===== src/rtl/pwm_if.sv =====
// Control and gate-drive bundle between the commutation logic and the PWM block.
// The master drives enables, period, duty and load; the slave returns gate drives and status.
interface pwm_if #(
    parameter int WIDTH = 8,
    parameter int NCH   = 3
);
    logic                 ce;
    logic [WIDTH-1:0]     period;
    logic [NCH*WIDTH-1:0] duty;
    logic                 load;
    logic [NCH-1:0]       en;
    logic [NCH-1:0]       hi;
    logic [NCH-1:0]       lo;
    logic                 sync;
    logic                 busy;

    modport master (
        output ce, period, duty, load, en,
        input  hi, lo, sync, busy
    );

    modport slave (
        input  ce, period, duty, load, en,
        output hi, lo, sync, busy
    );
endinterface


===== src/rtl/pwm_3ph_deadtime.sv =====
// Edge-aligned multi-channel PWM with shadow-buffered period/duty and
// complementary gate outputs separated by a per-channel dead-time gap.
module pwm_3ph_deadtime #(
    parameter int WIDTH    = 8,
    parameter int NCH      = 3,
    parameter int DEADTIME = 4
) (
    input logic   clk,
    input logic   rst_n,
    pwm_if.slave  bus
);
    localparam logic [WIDTH-1:0] DT_VAL = WIDTH'(DEADTIME);

    logic [WIDTH-1:0]     cnt;
    logic [WIDTH-1:0]     per_act;
    logic [WIDTH-1:0]     per_sh;
    logic [NCH*WIDTH-1:0] duty_act;
    logic [NCH*WIDTH-1:0] duty_sh;
    logic                 busy_q;
    logic                 sync_q;
    logic                 at_tc;
    logic                 commit;

    logic [NCH-1:0]       raw;
    logic [NCH-1:0]       raw_q;
    logic [NCH-1:0]       raw_nxt;
    logic [NCH-1:0]       hi_q;
    logic [NCH-1:0]       lo_q;
    logic [NCH-1:0]       hi_d;
    logic [NCH-1:0]       lo_d;
    logic [WIDTH-1:0]     dt_cnt [NCH];
    logic [WIDTH-1:0]     dt_nxt [NCH];

    assign at_tc  = (cnt == per_act);
    // A load landing on the commit cycle bypasses the shadow and takes effect directly.
    assign commit = bus.ce && at_tc && (busy_q || bus.load);

    always_ff @(posedge clk or negedge rst_n) begin
        if (!rst_n) begin
            cnt      <= '0;
            per_act  <= '0;
            per_sh   <= '0;
            duty_act <= '0;
            duty_sh  <= '0;
            busy_q   <= 1'b0;
            sync_q   <= 1'b0;
        end else begin
            sync_q <= bus.ce && (cnt == '0);
            if (bus.ce) begin
                cnt <= at_tc ? '0 : cnt + 1'b1;
            end
            if (bus.load) begin
                per_sh  <= bus.period;
                duty_sh <= bus.duty;
            end
            if (commit) begin
                per_act  <= bus.load ? bus.period : per_sh;
                duty_act <= bus.load ? bus.duty : duty_sh;
                busy_q   <= 1'b0;
            end else if (bus.load) begin
                busy_q <= 1'b1;
            end
        end
    end

    // Gate outputs are derived from the next dead-time state so that EN acts on the
    // very next edge even while CE is low.
    always_comb begin
        raw     = '0;
        raw_nxt = '0;
        hi_d    = '0;
        lo_d    = '0;
        for (int i = 0; i < NCH; i++) begin
            dt_nxt[i]  = dt_cnt[i];
            raw[i]     = (cnt < duty_act[i*WIDTH +: WIDTH]);
            raw_nxt[i] = bus.ce ? raw[i] : raw_q[i];
            if (bus.ce) begin
                if (raw[i] != raw_q[i]) begin
                    dt_nxt[i] = DT_VAL;
                end else if (dt_cnt[i] != '0) begin
                    dt_nxt[i] = dt_cnt[i] - 1'b1;
                end
            end
            hi_d[i] = bus.en[i] && (dt_nxt[i] == '0) && raw_nxt[i];
            lo_d[i] = bus.en[i] && (dt_nxt[i] == '0) && !raw_nxt[i];
        end
    end

    always_ff @(posedge clk or negedge rst_n) begin
        if (!rst_n) begin
            raw_q <= '0;
            hi_q  <= '0;
            lo_q  <= '0;
            for (int i = 0; i < NCH; i++) begin
                dt_cnt[i] <= '0;
            end
        end else begin
            raw_q <= raw_nxt;
            hi_q  <= hi_d;
            lo_q  <= lo_d;
            for (int i = 0; i < NCH; i++) begin
                dt_cnt[i] <= dt_nxt[i];
            end
        end
    end

    assign bus.hi   = hi_q;
    assign bus.lo   = lo_q;
    assign bus.sync = sync_q;
    assign bus.busy = busy_q;
endmodule


===== src/flat_wrapper.sv =====
// flat-port wrapper written by rule: the top's interface ports become plain ports
module pwm_3ph_deadtime_flat 
#(
    parameter int WIDTH    = 8,
    parameter int NCH      = 3,
    parameter int DEADTIME = 4
)
  (clk, rst_n, bus_ce, bus_period, bus_duty, bus_load, bus_en, bus_hi, bus_lo, bus_sync, bus_busy);
  pwm_if #(.WIDTH(WIDTH), .NCH(NCH)) bus_i ();
  input logic clk;
  input logic rst_n;
  input wire logic [$bits(bus_i.ce)-1:0] bus_ce;
  input wire logic [$bits(bus_i.period)-1:0] bus_period;
  input wire logic [$bits(bus_i.duty)-1:0] bus_duty;
  input wire logic [$bits(bus_i.load)-1:0] bus_load;
  input wire logic [$bits(bus_i.en)-1:0] bus_en;
  output wire logic [$bits(bus_i.hi)-1:0] bus_hi;
  output wire logic [$bits(bus_i.lo)-1:0] bus_lo;
  output wire logic [$bits(bus_i.sync)-1:0] bus_sync;
  output wire logic [$bits(bus_i.busy)-1:0] bus_busy;
  assign bus_i.ce = bus_ce;
  assign bus_i.period = bus_period;
  assign bus_i.duty = bus_duty;
  assign bus_i.load = bus_load;
  assign bus_i.en = bus_en;
  assign bus_hi = bus_i.hi;
  assign bus_lo = bus_i.lo;
  assign bus_sync = bus_i.sync;
  assign bus_busy = bus_i.busy;
  pwm_3ph_deadtime #(.WIDTH(WIDTH), .NCH(NCH), .DEADTIME(DEADTIME)) u_core (.clk(clk), .rst_n(rst_n), .bus(bus_i));
endmodule

===== config.mk =====
export PLATFORM = ihp-sg13g2
export DESIGN_NAME = pwm_3ph_deadtime_flat
export DESIGN_NICKNAME = d
export VERILOG_FILES = /design/src/rtl/pwm_if.sv /design/src/rtl/pwm_3ph_deadtime.sv /design/src/flat_wrapper.sv
export SDC_FILE = /design/constraint.sdc
export NUM_CORES = 1
export LEC_CHECK = 0
export BUFFER_PORTS_ARGS = -buffer_cell sg13g2_buf_2
export CORE_MARGIN = 20
export CORE_UTILIZATION = 30
export DETAILED_ROUTE_END_ITERATION = 10
export HOLD_SLACK_MARGIN = 0.05
export PLACE_DENSITY = 0.5
export SLEW_MARGIN = 20
export SYNTH_ARGS = -nofsm -noshare
export SYNTH_HDL_FRONTEND = slang
export SYNTH_SLANG_ARGS = --single-unit

===== constraint.sdc =====
create_clock -name clk -period 1.65 [get_ports clk]
set_input_delay 0.33 -clock clk [delete_from_list [all_inputs] [get_ports clk]]
set_output_delay 0.33 -clock clk [all_outputs]
set_load 0.02 [all_outputs]

==> out/qor_table.md, run 1 <==
| Step | Parameter | Reported |
| --- | --- | --- |
| run status | Status | finished, violations left |
| run status | Violations in the final reports | fanout limit |
| placement | Estimated wirelength of the detail-placed design | 13.7 mm |
| floorplan | Number of top-level pins | 47 |
| logic synthesis | Yosys warning count | 1 |
| critical path | Number of buffers and inverters on the critical path | 0 |
| critical path | Largest stage delay on the critical path | 230 ps |
| clock tree | TritonCTS sink count | 107 |
| routing | Number of DRC violations after detailed-routing iteration 0 | 183 |
| cells and area | Antenna diode count | 0 |
| floorplan | Vertical die dimension | 223 um |
| critical path | Crit path cell chain | or3_2 > nor4_2 > nand2_2 > a221oi_1 > o21ai_1 > a221oi_1 > and3_1 |
| critical path | Crit-path max FO | 7 |
| routing | Pre-Repair DR Iteration Count | 4 |
| floorplan | Effective utilization at floorplan | 0.309 |
| floorplan | Tapcells inserted | 0 |
| critical path | Cell family with most CP delay | simple AND/OR/NAND/NOR gates |
| global routing | Pin count of the biggest net entering global routing | 17 |
| power and ir drop | Power share of the sequential group | 0.551 |
| clock tree | Insertion delay of the later-clocked pin in the worst-skew pair | 310 ps |
| placement | Number of placed instances with taps included | 609 |
| critical path | Destination of the worst register-to-register timing path | u_core.bus.hi[2] |
| clock tree | Post-CTS clock slew at the launch and capture registers of the worst setup and hold paths | 30 ps |
| logic synthesis | Synthesized area | 9990 um2 |
| clock tree | H-tree level count | 4 |
| critical path | CP dominant cell by count | sg13g2_a221oi_1 |
| logic synthesis | Gate Count Post-Synth | 537 |
| timing | Final Hold Viols | 0 |
| floorplan | Area of the core | 32300 um2 |
| cells and area | Final Non-Filler Cells | 635 |
| critical path | Required @ worst endpoint | 1830 ps |
| logic synthesis | Share of the synthesized area in compound gates (AO/OA/AOI/OAI) | 0.103 |
| clock tree | Buffers from clock root to sink, at most | 2 |
| power and ir drop | Total power per unit cell area | 713 nW/um2 |
| routing | Average detailed-routed wire length per instance | 28.0 um |
| floorplan | Horizontal die dimension | 223 um |
| global routing | Number of global-route vias before repair | 4420 |
| clock tree | CTS tree | built |
| hold path | Hold EP | u_core.duty_sh[15] |
| routing | Drt total wl | 17.8 mm |
| timing | Actual slew at the worst max-slew pin | 263 ps |
| timing | Period utilisation layout | 0.914 |
| logic synthesis | Post-synthesis area per instance | 18.6 um2 |
| critical path | Reg-to-reg critical path startpoint | u_core.dt_cnt[1] |
| cells and area | Area growth, synth to finish | 13.6% |
| power and ir drop | Clock share of power | 0.274 |
| logic synthesis | Largest family of logic cells by synthesized area | simple AND/OR/NAND/NOR gates |
| routing | Vias per std cell | 6.52 |
| critical path | Kind of capture point of the worst setup path | register |
| logic synthesis | Sequential element share of the synthesized area | 0.525 |
| critical path | R2R setup slack | 140 ps |
| critical path | Crit start category | register |
| power and ir drop | Power Internal | 6.23 mW |
| timing | Minimum clock period after layout | 1510 ps |
| critical path | Worst Setup Path Type | register to register |
| logic synthesis | Basic-gate share of the synthesized area counting and, or, nand and nor cells | 0.168 |
| global routing | Global router's overall resource usage | 0.0502 |
| critical path | Crit-path slowest cell | sg13g2_dfrbpq_1 |
| hold path | Hold Path Class | input pin to register |
| global routing | Global route total overflow | 0 |
| logic synthesis | Share of the synthesized netlist area taken by xor and xnor gates | 0.0290 |
| routing | Post-route DRC | 0 |
| critical path | Count of cells along the worst register-to-register path | 7 |
| logic synthesis | Multiplexer area fraction after synthesis | 0.122 |
| hold path | Start point of the worst min-delay path | bus_duty[15] |
| floorplan | Die ar. | 49500 um2 |
| floorplan | Number of core rows | 47 |
| timing | Min Hold Slack | 233 ps |
| hold path | Min-Delay Path Depth | 2 |
| logic synthesis | Nets in the synthesized netlist | 576 |
| timing | Final setup violation count | 0 |
| timing | Clk_skew | 14.2 ps |
| power and ir drop | Overall power after layout | 8.10 mW |
| timing | Max-fanout violation count | 1 |
| clock tree | Root Buffer Master | sg13g2_buf_8 |
| critical path | Signal arrival time at the worst endpoint | 1690 ps |
| logic synthesis | FF+latch count, synth | 107 |
| global routing | Global-route wire length before repair | 28.4 mm |
| global routing | Antenna violations before repair | 0 |
| power and ir drop | Combinational share of power | 0.175 |
| power and ir drop | Worst IR Drop VDD | 25.8 mV |
| timing | Pins Over Slew Limit | 0 |
| routing | DR vias | 4138 |
| run | Reported max-cap violation count | 0 |
| power and ir drop | Power dissipated by switching net loads | 1.86 mW |
| power and ir drop | LEAKAGE | 1370 nW |
| clock tree | Number of buffers inserted during clock tree synthesis | 17 |
| placement | Number of buffers inserted by port buffering | 46 |
| logic synthesis | Most instantiated flip-flop cell in the synthesis netlist | sg13g2_dfrbpq_1 |
| routing | Number of nets with antenna violations after detailed routing | 0 |
| timing | Achievable clock frequency | 663 MHz |
| logic synthesis | Number of distinct standard cells referenced by the synthesized netlist | 36 |
| placement | Cell area after placement | 10500 um2 |
| cells and area | Final standard cell area without fillers | 11400 um2 |
| power and ir drop | Switching portion of total power | 0.230 |
| placement | Final weighted congestion in routability-driven placement | 0.501 |
| cells and area | Fraction of final layout cells sized beyond drive strength 1 | 0.143 |
| cells and area | Net count reported at finish | 671 |
| timing | Worst max-slew margin expressed relative to the limit | 0.895 |
## registers in the layout (all words and copies together) (netlist names)
register	count
u_core.duty_act	24
u_core.per_act	8
u_core.bus.busy	1
u_core.duty_sh	24
u_core.bus.lo	3
u_core.bus.hi	3
u_core.per_sh	8
u_core.bus.sync	1
u_core.raw_q	3
u_core.dt_cnt	24
u_core.cnt	8
## power by group through the flow
stage	clock network (mW)	logic (mW)	registers, mW
final	2.22	1.42	4.46
after global routing	2.37	1.59	4.52
after CTS	2.27	1.38	4.46
after detailed placement	0	1.37	4.49
after global placement	0	1.36	4.48
after floorplan	0	1.29	4.31
## metal layers
metal   track usage  vias up  wire length [um]
Metal2        0.119     1911              9400
Metal5            0        -                 0
Metal1            -     2177                 -
Metal3       0.0848       50              8220
Metal4            0        0               155
## worst max path at each step
stage,start,end,slack (ps),cells after the start
CTS,u_core.cnt[5],u_core.bus.hi[2],50,7
detailed placement,u_core.cnt[5],u_core.bus.hi[2],70,7
global route,u_core.cnt[0],u_core.dt_cnt[19],-20,10
global placement,u_core.cnt[5],u_core.bus.lo[2],120,7
finish,u_core.dt_cnt[1],u_core.bus.hi[2],140,7
floorplan,u_core.dt_cnt[0],u_core.bus.hi[2],210,8
## cells by family (layout without fill, tap and decap cells)
| logic type | after synthesis | after routing |
|---|---|---|
| XOR/XNOR | 20 | 20 |
| AND/OR/NAND/NOR | 182 | 182 |
| multiplexers | 67 | 67 |
| buffers and inverters | 60 | 158 |
| flip-flops | 107 | 107 |
| AO/OA/AOI/OAI | 101 | 101 |
## layout make-up
type | count | area, um2
Multi-Input combinational cell | 370 | 4240
Clock buffer | 17 | 749
Timing Repair Buffer | 112 | 951
Sequential cell | 107 | 5240
Clock inverter | 5 | 27.2
Inverter | 24 | 142
Fill cell | 2060 | 21000
## repair_timing
action	in CTS	in global routing
hold buffers	0	0
endpoints found under the setup margin	0	15
resized for setup	0	7
setup buffers	0	4
## through the flow
step	worst slack, ps	util	TNS [ps]
floorplan	206	-	0
global placement	125	0.325	0
detailed placement	67.0	0.325	0
CTS	54.7	0.349	0
global route	-20.1	0.351	-27.9
finish	142	0.351	0
## synthesized netlist by cell type, types with 3 or more instances
| cell type | n | area [um2] |
|---|---|---|
| sg13g2_and2_1 | 8 | 72.6 |
| sg13g2_nor4_1 | 7 | 76.2 |
| sg13g2_buf_1 | 20 | 145 |
| sg13g2_inv_1 | 20 | 109 |
| sg13g2_xnor2_1 | 17 | 247 |
| sg13g2_nor2_1 | 33 | 240 |
| sg13g2_nand3b_1 | 4 | 50.8 |
| sg13g2_nand4_1 | 5 | 54.4 |
| sg13g2_or4_1 | 8 | 116 |
| sg13g2_or2_1 | 7 | 63.5 |
| sg13g2_nand2_1 | 33 | 240 |
| sg13g2_dfrbpq_1 | 107 | 5240 |
| sg13g2_a21oi_1 | 20 | 181 |
| sg13g2_o21ai_1 | 51 | 463 |
| sg13g2_buf_8 | 3 | 70.8 |
| sg13g2_a21o_1 | 7 | 88.9 |
| sg13g2_nor3_1 | 21 | 191 |
| sg13g2_nor2b_1 | 12 | 109 |
| sg13g2_a22oi_1 | 9 | 97.6 |
| sg13g2_buf_4 | 4 | 58.1 |
| sg13g2_and4_1 | 3 | 43.5 |
| sg13g2_nand2b_1 | 13 | 118 |
| sg13g2_inv_2 | 3 | 21.8 |
| sg13g2_and3_1 | 3 | 38.1 |
| sg13g2_nand3_1 | 17 | 154 |
| sg13g2_or3_1 | 4 | 50.8 |
| sg13g2_a221oi_1 | 14 | 203 |
| sg13g2_buf_2 | 8 | 72.6 |
| sg13g2_mux2_1 | 67 | 1220 |
| sg13g2_xor2_1 | 3 | 43.5 |
## cell usage in the layout (no fill, tap or decap), types with 13 or more instances in the layout
cell	synthesis	final
sg13g2_a21oi_1	20	19
sg13g2_a221oi_1	14	14
sg13g2_buf_1	20	50
sg13g2_buf_16	1	16
sg13g2_buf_2	8	59
sg13g2_dfrbpq_1	107	106
sg13g2_inv_1	20	25
sg13g2_mux2_1	67	67
sg13g2_nand2_1	33	33
sg13g2_nand2b_1	13	13
sg13g2_nand3_1	17	17
sg13g2_nor2_1	33	32
sg13g2_nor3_1	21	21
sg13g2_o21ai_1	51	51
sg13g2_xnor2_1	17	17
Note: power is estimated with default switching activity, not from simulation.
==> inputs of run 2 (changes only) <==
ABC_AREA = 1   (was not set)
==> run 2 against run 1 <==
The run still ends with fanout limit unresolved. Area after synthesis decreased by 3.4%. Global-route usage decreased by 0.16 points. Final area decreased by 2.2%. Power increased by 15%. Clock power about the same. Maximum frequency decreased by 1.3%. Wire length decreased by 4.2%. Sequential power increased by 11%. Critical endpoint is now u_core.bus.lo[1].
==> out/qor_table.md, run 2 <==
| Step | Parameter | Reported | Delta |
| --- | --- | --- | --- |
| cells and area | Net count reported at finish | 764 | +14% |
| logic synthesis | Synthesized area | 9660 um2 | -3.4% |
| cells and area | Antenna diode count | 0 | unchanged |
| floorplan | Tapcells inserted | 0 | unchanged |
| cells and area | Number of filler cells placed in the layout | 2034 | -1.3% |
| logic synthesis | Share of the synthesized netlist area taken by xor and xnor gates | 0.0256 | -0.00349 |
| clock tree | Number of buffers inserted during clock tree synthesis | 17 | unchanged |
| placement | Number of placed instances with taps included | 701 | +15% |
| timing | Achievable clock frequency | 654 MHz | -1.3% |
| logic synthesis | FF+latch count, synth | 107 | unchanged |
| clock tree | Buffers from clock root to sink, at most | 2 | unchanged |
| power and ir drop | Overall power after layout | 9.30 mW | +15% |
| placement | Final weighted congestion in routability-driven placement | 0.497 | -0.78% |
| clock tree | Hold buffers post-CTS | 0 | unchanged |
| hold path | Min-Delay Path Depth | 3 | +1 |
| logic synthesis | Most instantiated flip-flop cell in the synthesis netlist | sg13g2_dfrbpq_1 |  |
| critical path | Destination of the worst register-to-register timing path | u_core.bus.lo[1] |  |
| critical path | Signal arrival time at the worst endpoint | 1720 ps | +30 ps |
| cells and area | Combined area of the multi-input logic cells | 3570 um2 | -16% |
| routing | Wire length on Metal2 | 8.87 mm | -5.7% |
| timing | Clk_skew | 21.6 ps | +7.33 ps |
| logic synthesis | Post-synthesis area per instance | 15.4 um2 | -17% |
| global routing | Antenna violations before repair | 0 | unchanged |
| logic synthesis | Multiplexer area fraction after synthesis | 0 | -0.122 |
| floorplan | Die ar. | 48100 um2 | -2.8% |
| global routing | Number of global-route vias before repair | 4318 | -2.3% |
| cells and area | Final Non-Filler Cells | 728 | +15% |
| critical path | Count of cells along the worst register-to-register path | 15 | +8 |
| cells and area | Final Core Density | 0.357 | +0.00548 |
| timing | Pins Over Slew Limit | 0 | unchanged |
| run | Reported max-cap violation count | 0 | unchanged |
| floorplan | Number of top-level pins | 47 | unchanged |
| hold path | Start point of the worst min-delay path | bus_duty[11] |  |
| clock tree | Insertion delay of the later-clocked pin in the worst-skew pair | 310 ps | about the same |
| routing | DR vias | 4099 | -0.94% |
| critical path | Required @ worst endpoint | 1840 ps | about the same |
| logic synthesis | Leading cell types by count after synthesis | 129 x sg13g2_nand2_1, 107 x sg13g2_dfrbpq_1, 96 x sg13g2_inv_1 |  |
| routing | Number of nets with antenna violations after detailed routing | 0 | unchanged |
| cells and area | Registers with the highest flip-flop counts | u_core.dt_cnt (24), u_core.duty_act (24), u_core.duty_sh (24) |  |
| timing | Min Hold Slack | 232 ps | -1.22 ps |
| timing | Actual slew at the worst max-slew pin | 301 ps | +38.3 ps |
| routing | Pre-Repair DR Iteration Count | 4 | unchanged |
| logic synthesis | Number of distinct standard cells referenced by the synthesized netlist | 34 | -5.6% |
| logic synthesis | Post-synth top area share | 0.543 | +0.0183 |
| global routing | Global router's overall resource usage | 0.0486 | -0.00157 |
| timing | Minimum clock period after layout | 1530 ps | +19.8 ps |
| critical path | Crit-path max FO | 4 | -3 |
| timing | Max-fanout violation count | 1 | unchanged |
| floorplan | Horizontal die dimension | 219 um | -1.4% |
| critical path | Crit start category | register |  |
| logic synthesis | Sequential element share of the synthesized area | 0.543 | +0.0183 |
| timing | Period utilisation layout | 0.926 | +0.0120 |
| placement | Number of buffers inserted by port buffering | 46 | unchanged |
| floorplan | Effective utilization at floorplan | 0.310 | +0.000964 |
| run status | Violations in the final reports | fanout limit |  |
| timing | Total Neg Setup Slack | 0 ps | unchanged |
| logic synthesis | Share of the synthesized area in compound gates (AO/OA/AOI/OAI) | 0.103 | -0.000908 |
| power and ir drop | LEAKAGE | 1310 nW | -4.8% |
| timing | Final setup violation count | 0 | unchanged |
| routing | Wire length on Metal3 | 7.95 mm | -3.3% |
| cells and area | Commonest cells after routing, fill and taps aside | 127 x sg13g2_nand2_1, 103 x sg13g2_dfrbpq_1, 101 x sg13g2_inv_1, 54 x sg13g2_o21ai_1, 54 x sg13g2_buf_2 |  |
| logic synthesis | Post-synth top area cell | sg13g2_dfrbpq_1 |  |
| logic synthesis | Nets in the synthesized netlist | 664 | +15% |
| logic synthesis | Basic-gate share of the synthesized area counting and, or, nand and nor cells | 0.238 | +0.0705 |
| critical path | Reg-to-reg critical path startpoint | u_core.dt_cnt[8] |  |
| logic synthesis | Gate Count Post-Synth | 625 | +16% |
| clock tree | H-tree level count | 4 | unchanged |
| cells and area | Area growth, synth to finish | 15.0% |  |
| clock tree | CTS tree | built |  |
| global routing | Global-route wire length before repair | 26.9 mm | -5.3% |
| timing | Worst max-slew margin expressed relative to the limit | 0.880 | -0.0153 |
| routing | Number of DRC violations after detailed-routing iteration 0 | 146 | -20% |
| routing | Post-route DRC | 0 | unchanged |
| clock tree | Post-CTS clock slew at the launch and capture registers of the worst setup and hold paths | 30 ps | about the same |
| timing | Final Hold Viols | 0 | unchanged |
| logic synthesis | Synth area leaders | sg13g2_dfrbpq_1 54%, sg13g2_nand2_1 9.7%, sg13g2_inv_1 5.4%, sg13g2_o21ai_1 5.1%, sg13g2_a21oi_1 2.7% |  |
| routing | Vias per std cell | 5.63 | -14% |
| placement | Estimated wirelength of the detail-placed design | 13.4 mm | -1.7% |
| critical path | R2R setup slack | 120 ps | -20 ps |
| cells and area | Most common cell after layout, fill and taps aside | sg13g2_nand2_1 |  |
| floorplan | Vertical die dimension | 219 um | -1.4% |
| hold path | Hold Path Class | input pin to register |  |
| critical path | Worst Setup Path Type | register to register |  |
| routing | Metal4 Wirelength | 210 um | +35% |
| cells and area | Sequential Area | 5250 um2 | +0.10% |
| run status | Status | finished, violations left |  |
| clock tree | Root Buffer Master | sg13g2_buf_8 |  |
| floorplan | Number of core rows | 46 | -2.1% |
| routing | Average detailed-routed wire length per instance | 23.4 um | -16% |
| global routing | Pin count of the biggest net entering global routing | 17 | unchanged |
| power and ir drop | Worst IR Drop VDD | 19.0 mV | -26% |
| logic synthesis | Yosys warning count | 1 | unchanged |
| hold path | Hold EP | u_core.duty_sh[11] |  |
| global routing | Global route total overflow | 0 | unchanged |
| power and ir drop | Total power per unit cell area | 837 nW/um2 | +17% |
| cells and area | Fraction of final layout cells sized beyond drive strength 1 | 0.187 | +0.0435 |
| logic synthesis | Largest family of logic cells by synthesized area | simple AND/OR/NAND/NOR gates |  |
| critical path | Kind of capture point of the worst setup path | register |  |
| routing | Drt total wl | 17.0 mm | -4.2% |
| floorplan | Area of the core | 31100 um2 | -3.7% |
| clock tree | TritonCTS sink count | 107 | unchanged |
| routing | Highest signal layer in the routed design | Metal4 |  |
| logic synthesis | Cell with the most instances after synthesis | sg13g2_nand2_1 |  |
==> run 2: cell types whose count changed in the layout (fill, tap and decap cells not counted), moves of 12 or more <==
cell / delta
sg13g2_inv_1: +76
sg13g2_a221oi_1: -14
sg13g2_nand2_2: +18
sg13g2_nor3_1: -12
sg13g2_mux2_1: -67
sg13g2_nand2_1: +94
==> run 2: area by class of cell <==
| type | instances | area share |
|---|---|---|
| Inverter | 103 | 0.0539 |
| Clock inverter | 5 | 0.00245 |
| Sequential cell | 107 | 0.473 |
| Multi-Input combinational cell | 390 | 0.322 |
| Clock buffer | 17 | 0.0675 |
| Timing Repair Buffer | 106 | 0.0817 |
==> run 2: cell families after synthesis <==
kind of cell | Yosys count
and+or+nand+nor | 270
buffers and inverters | 128
DFF | 107
AOI/OAI and AO/OA | 103
xor gates and xnor gates | 17
==> run 2: layer usage <==
layer,up-vias,global-route usage
Metal1,2250,-
Metal2,1796,0.116
Metal3,53,0.0822
Metal4,0,0
Metal5,-,0
==> run 2: stage by stage <==
step                instance area, um2  setup WS (ps)
floorplan                         9660            312
global placement                 10200           60.8
detailed placement               10200           58.6
CTS                              11000           34.3
global route                     11100          -18.5
finish                           11100            122
==> run 2: how the worst max path moves through the flow <==
stage | start | to | slack [ps] | cells past startpoint
after floorplan | u_core.dt_cnt[9] | u_core.bus.hi[1] | 310 | 15
after global placement | u_core.dt_cnt[9] | u_core.bus.lo[1] | 60 | 14
after detailed placement | u_core.dt_cnt[9] | u_core.bus.hi[1] | 60 | 14
after CTS | u_core.dt_cnt[9] | u_core.bus.lo[1] | 30 | 14
after global routing | u_core.dt_cnt[8] | u_core.bus.lo[1] | -20 | 15
final | u_core.dt_cnt[8] | u_core.bus.lo[1] | 120 | 15
==> run 2: repair_timing <==
item	in CTS	in global routing
setup buffers	0	5
endpoints found under the setup margin	0	4
resized for setup	0	11
==> run 2: power breakdown <==
part | internal, mW | total [mW] | switching [mW]
combinational | 0.899 | 2.14 | 1.24
clock | 1.46 | 2.21 | 0.747
sequential | 4.54 | 4.94 | 0.404
total | 6.90 | 9.30 | 2.39
==> run 2: critical path, cell delays in order (launching register included) <==
cell,delay [ps]
sg13g2_dfrbpq_1,210
sg13g2_inv_4,40
sg13g2_nand2_2,50
sg13g2_or2_2,140
sg13g2_nor2_2,70
sg13g2_nand2b_2,70
sg13g2_nor2_2,70
sg13g2_nand2b_2,70
sg13g2_o21ai_1,150
sg13g2_buf_2,130
sg13g2_a21oi_1,40
sg13g2_nand3_1,60
sg13g2_nand2_2,60
sg13g2_nor2_2,60
sg13g2_nand2_2,80
sg13g2_nor3_2,90
==> inputs of run 3 (changes only) <==
CORE_MARGIN = not set   (was 20)
==> run 3 against run 2 <==
The run still ends with fanout limit unresolved. First-iteration DRC count decreased by 2.7%. Die area decreased by 4.5%. Final area decreased by 0.64%. Combinational power about the same. Register-to-register slack about the same.
==> out/qor_table.md, run 3 (synthesis results as in run 2) <==
| Step | Parameter | Reported | Delta |
| --- | --- | --- | --- |
| timing | Setup slack of the critical path after layout | 133 ps | +10.9 ps |
| cells and area | Net count reported at finish | 764 | unchanged |
| timing | Clk_skew | 5.32 ps | -16.2 ps |
| critical path | Signal arrival time at the worst endpoint | 1700 ps | -20 ps |
| global routing | Pin count of the biggest net entering global routing | 17 | unchanged |
| clock tree | CTS tree | built |  |
| placement | Final weighted congestion in routability-driven placement | 0.485 | -2.5% |
| critical path | Crit path cell chain | inv_8 > nand2_2 > or2_2 > nor2_2 > nand2b_2 > nor2_2 > nand2b_2 > o21ai_1 > buf_2 > a21oi_1 > nand3_1 > nand2_2 > nor2_2 > nand2_2 > nor3_2 |  |
| routing | DR vias | 4073 | -0.63% |
| critical path | Crit-path max FO | 6 | +2 |
| routing | Average detailed-routed wire length per instance | 23.2 um | -0.64% |
| routing | Number of DRC violations after detailed-routing iteration 0 | 142 | -2.7% |
| timing | Worst max-slew margin expressed relative to the limit | 0.881 | +0.00108 |
| run | Reported max-cap violation count | 0 | unchanged |
| cells and area | Most common cell after layout, fill and taps aside | sg13g2_nand2_1 |  |
| clock tree | Insertion delay of the later-clocked pin in the worst-skew pair | 300 ps | about the same |
| critical path | Worst Setup Path Type | register to register |  |
| timing | Achievable clock frequency | 659 MHz | +0.72% |
| power and ir drop | Overall power after layout | 9.27 mW | -0.26% |
| timing | Pins Over Slew Limit | 0 | unchanged |
| floorplan | Number of top-level pins | 47 | unchanged |
| run status | Violations in the final reports | fanout limit |  |
| critical path | Crit start category | register |  |
| clock tree | Number of buffers inserted during clock tree synthesis | 17 | unchanged |
| placement | Estimated wirelength of the detail-placed design | 13.3 mm | -0.99% |
| routing | Drt total wl | 16.9 mm | -0.64% |
| global routing | Global route total overflow | 0 | unchanged |
| global routing | Global router's overall resource usage | 0.0518 | +0.00317 |
| timing | Actual slew at the worst max-slew pin | 298 ps | -2.72 ps |
| floorplan | Area of the core | 31800 um2 | +2.2% |
| floorplan | Number of core rows | 47 | +2.2% |
| placement | Pre-CTS setup slack | 74.1 ps | +15.5 ps |
| cells and area | Registers with the highest flip-flop counts | u_core.dt_cnt (24), u_core.duty_act (24), u_core.duty_sh (24) |  |
| global routing | Antenna violations before repair | 0 | unchanged |
| floorplan | Vertical die dimension | 214 um | -2.3% |
| placement | Cell area after placement | 10200 um2 | -0.27% |
| cells and area | Fraction of final layout cells sized beyond drive strength 1 | 0.173 | -0.0137 |
| cells and area | Area growth, synth to finish | 14.3% |  |
| clock tree | Buffers from clock root to sink, at most | 2 | unchanged |
| timing | RSZ-0062 raised after global routing | true |  |
| global routing | Number of global-route vias before repair | 4387 | +1.6% |
| timing | Final setup violation count | 0 | unchanged |
| critical path | Required @ worst endpoint | 1830 ps | about the same |
| timing | Minimum clock period after layout | 1520 ps | -10.9 ps |
| routing | Number of nets with antenna violations after detailed routing | 0 | unchanged |
| floorplan | Effective utilization at floorplan | 0.304 | -0.00660 |
| floorplan | Tapcells inserted | 0 | unchanged |
| timing | Max-fanout violation count | 1 | unchanged |
| floorplan | Die ar. | 46000 um2 | -4.5% |
| run status | Status | finished, violations left |  |
| cells and area | Commonest cells after routing, fill and taps aside | 128 x sg13g2_nand2_1, 104 x sg13g2_dfrbpq_1, 101 x sg13g2_inv_1, 54 x sg13g2_o21ai_1, 54 x sg13g2_buf_2 |  |
| critical path | Largest stage delay on the critical path | 230 ps | +20 ps |
| cells and area | Antenna diode count | 0 | unchanged |
| placement | Number of buffers inserted by port buffering | 46 | unchanged |
| routing | Pre-Repair DR Iteration Count | 4 | unchanged |
| cells and area | Final standard cell area without fillers | 11000 um2 | -0.64% |
| critical path | Crit-path slowest cell | sg13g2_dfrbpq_1 |  |
| global routing | Global-route wire length before repair | 27.2 mm | +0.80% |
| clock tree | Post-CTS clock slew at the launch and capture registers of the worst setup and hold paths | 30 ps | about the same |
| clock tree | H-tree level count | 4 | unchanged |
| routing | Post-route DRC | 0 | unchanged |
| clock tree | Root Buffer Master | sg13g2_buf_8 |  |
| cells and area | Final Core Density | 0.347 | -0.00981 |
| routing | Vias per std cell | 5.59 | -0.63% |
| timing | Period utilisation layout | 0.920 | -0.00658 |
| hold path | Hold Path Class | input pin to register |  |
| critical path | Kind of capture point of the worst setup path | register |  |
| timing | Total Neg Setup Slack | 0 ps | unchanged |
| power and ir drop | Worst IR Drop VDD | 15.6 mV | -18% |
| timing | Final Hold Viols | 0 | unchanged |
| floorplan | Horizontal die dimension | 214 um | -2.3% |
| power and ir drop | Total power per unit cell area | 840 nW/um2 | +0.37% |
| clock tree | TritonCTS sink count | 107 | unchanged |
| clock tree | Hold buffers post-CTS | 0 | unchanged |
| power and ir drop | LEAKAGE | 1350 nW | +3.4% |
-- run 3: changes by cell type in the layout (fill, tap and decap cells not counted) --
cell | previous run | this run
sg13g2_buf_1 | 49 | 52
sg13g2_nor2_1 | 28 | 31
sg13g2_nor2_2 | 12 | 9
sg13g2_buf_8 | 3 | 1
sg13g2_nor3_1 | 9 | 11
sg13g2_nor3_2 | 8 | 6
sg13g2_buf_4 | 1 | 0
sg13g2_dfrbpq_1 | 103 | 104
sg13g2_dfrbpq_2 | 4 | 3
sg13g2_nand2_1 | 127 | 128
sg13g2_nand2_2 | 19 | 18
-- run 3: stage by stage --
stage,instances,hold slack [ps]
after floorplan,625,268
after global placement,703,296
after detailed placement,703,291
after CTS,725,215
after global routing,728,207
final,728,237
-- run 3: cell type report --
class                   count  area [um2]
inverters                 103         599
clock buffers              17         749
repair buffers            106         867
multi-input cells         390        3540
clock inverters             5        27.2
flip-flops and latches    107        5250
fillers                  2078       20800
-- run 3: worst paths after layout --
kind | slack [ps] | cells after the start | to | from
worst max-delay path | 130 | 15 | u_core.bus.lo[1] | u_core.dt_cnt[9]
worst min-delay path | 240 | 3 | u_core.duty_sh[20] | bus_duty[20]
worst max register to register | 130 | 15 | u_core.bus.lo[1] | u_core.dt_cnt[9]
worst min register to register | 300 | 2 | u_core.dt_cnt[15] | u_core.dt_cnt[15]
max in group asynchronous | 850 | 3 | u_core.dt_cnt[12] | rst_n
min in group asynchronous | 310 | 1 | u_core.cnt[4] | rst_n
-- run 3: per-layer routing --
layer	track usage	wire (um)	part of all wire
Metal2	0.121	8730	0.52
Metal3	0.0886	7990	0.47
Metal4	0.000192	204	0.012
Metal5	0	0	0
-- run 3: report_power, final --
part / internal (mW) / switching, mW
logic: 0.894 / 1.25
clock network: 1.46 / 0.742
registers: 4.54 / 0.385
-- run 3: timing repair --
item | 4_1_cts | 5_1_grt
resized for setup | 0 | 5
endpoints found under the setup margin | 0 | 6
setup buffers | 0 | 3
-- run 3: critical path: cells and delay by family, from the launching register on --
family,cells,cell delay (ps)
and+or+nand+nor,11,830
DFF,1,230
buffers and inverters,2,170
AOI/OAI and AO/OA,2,170
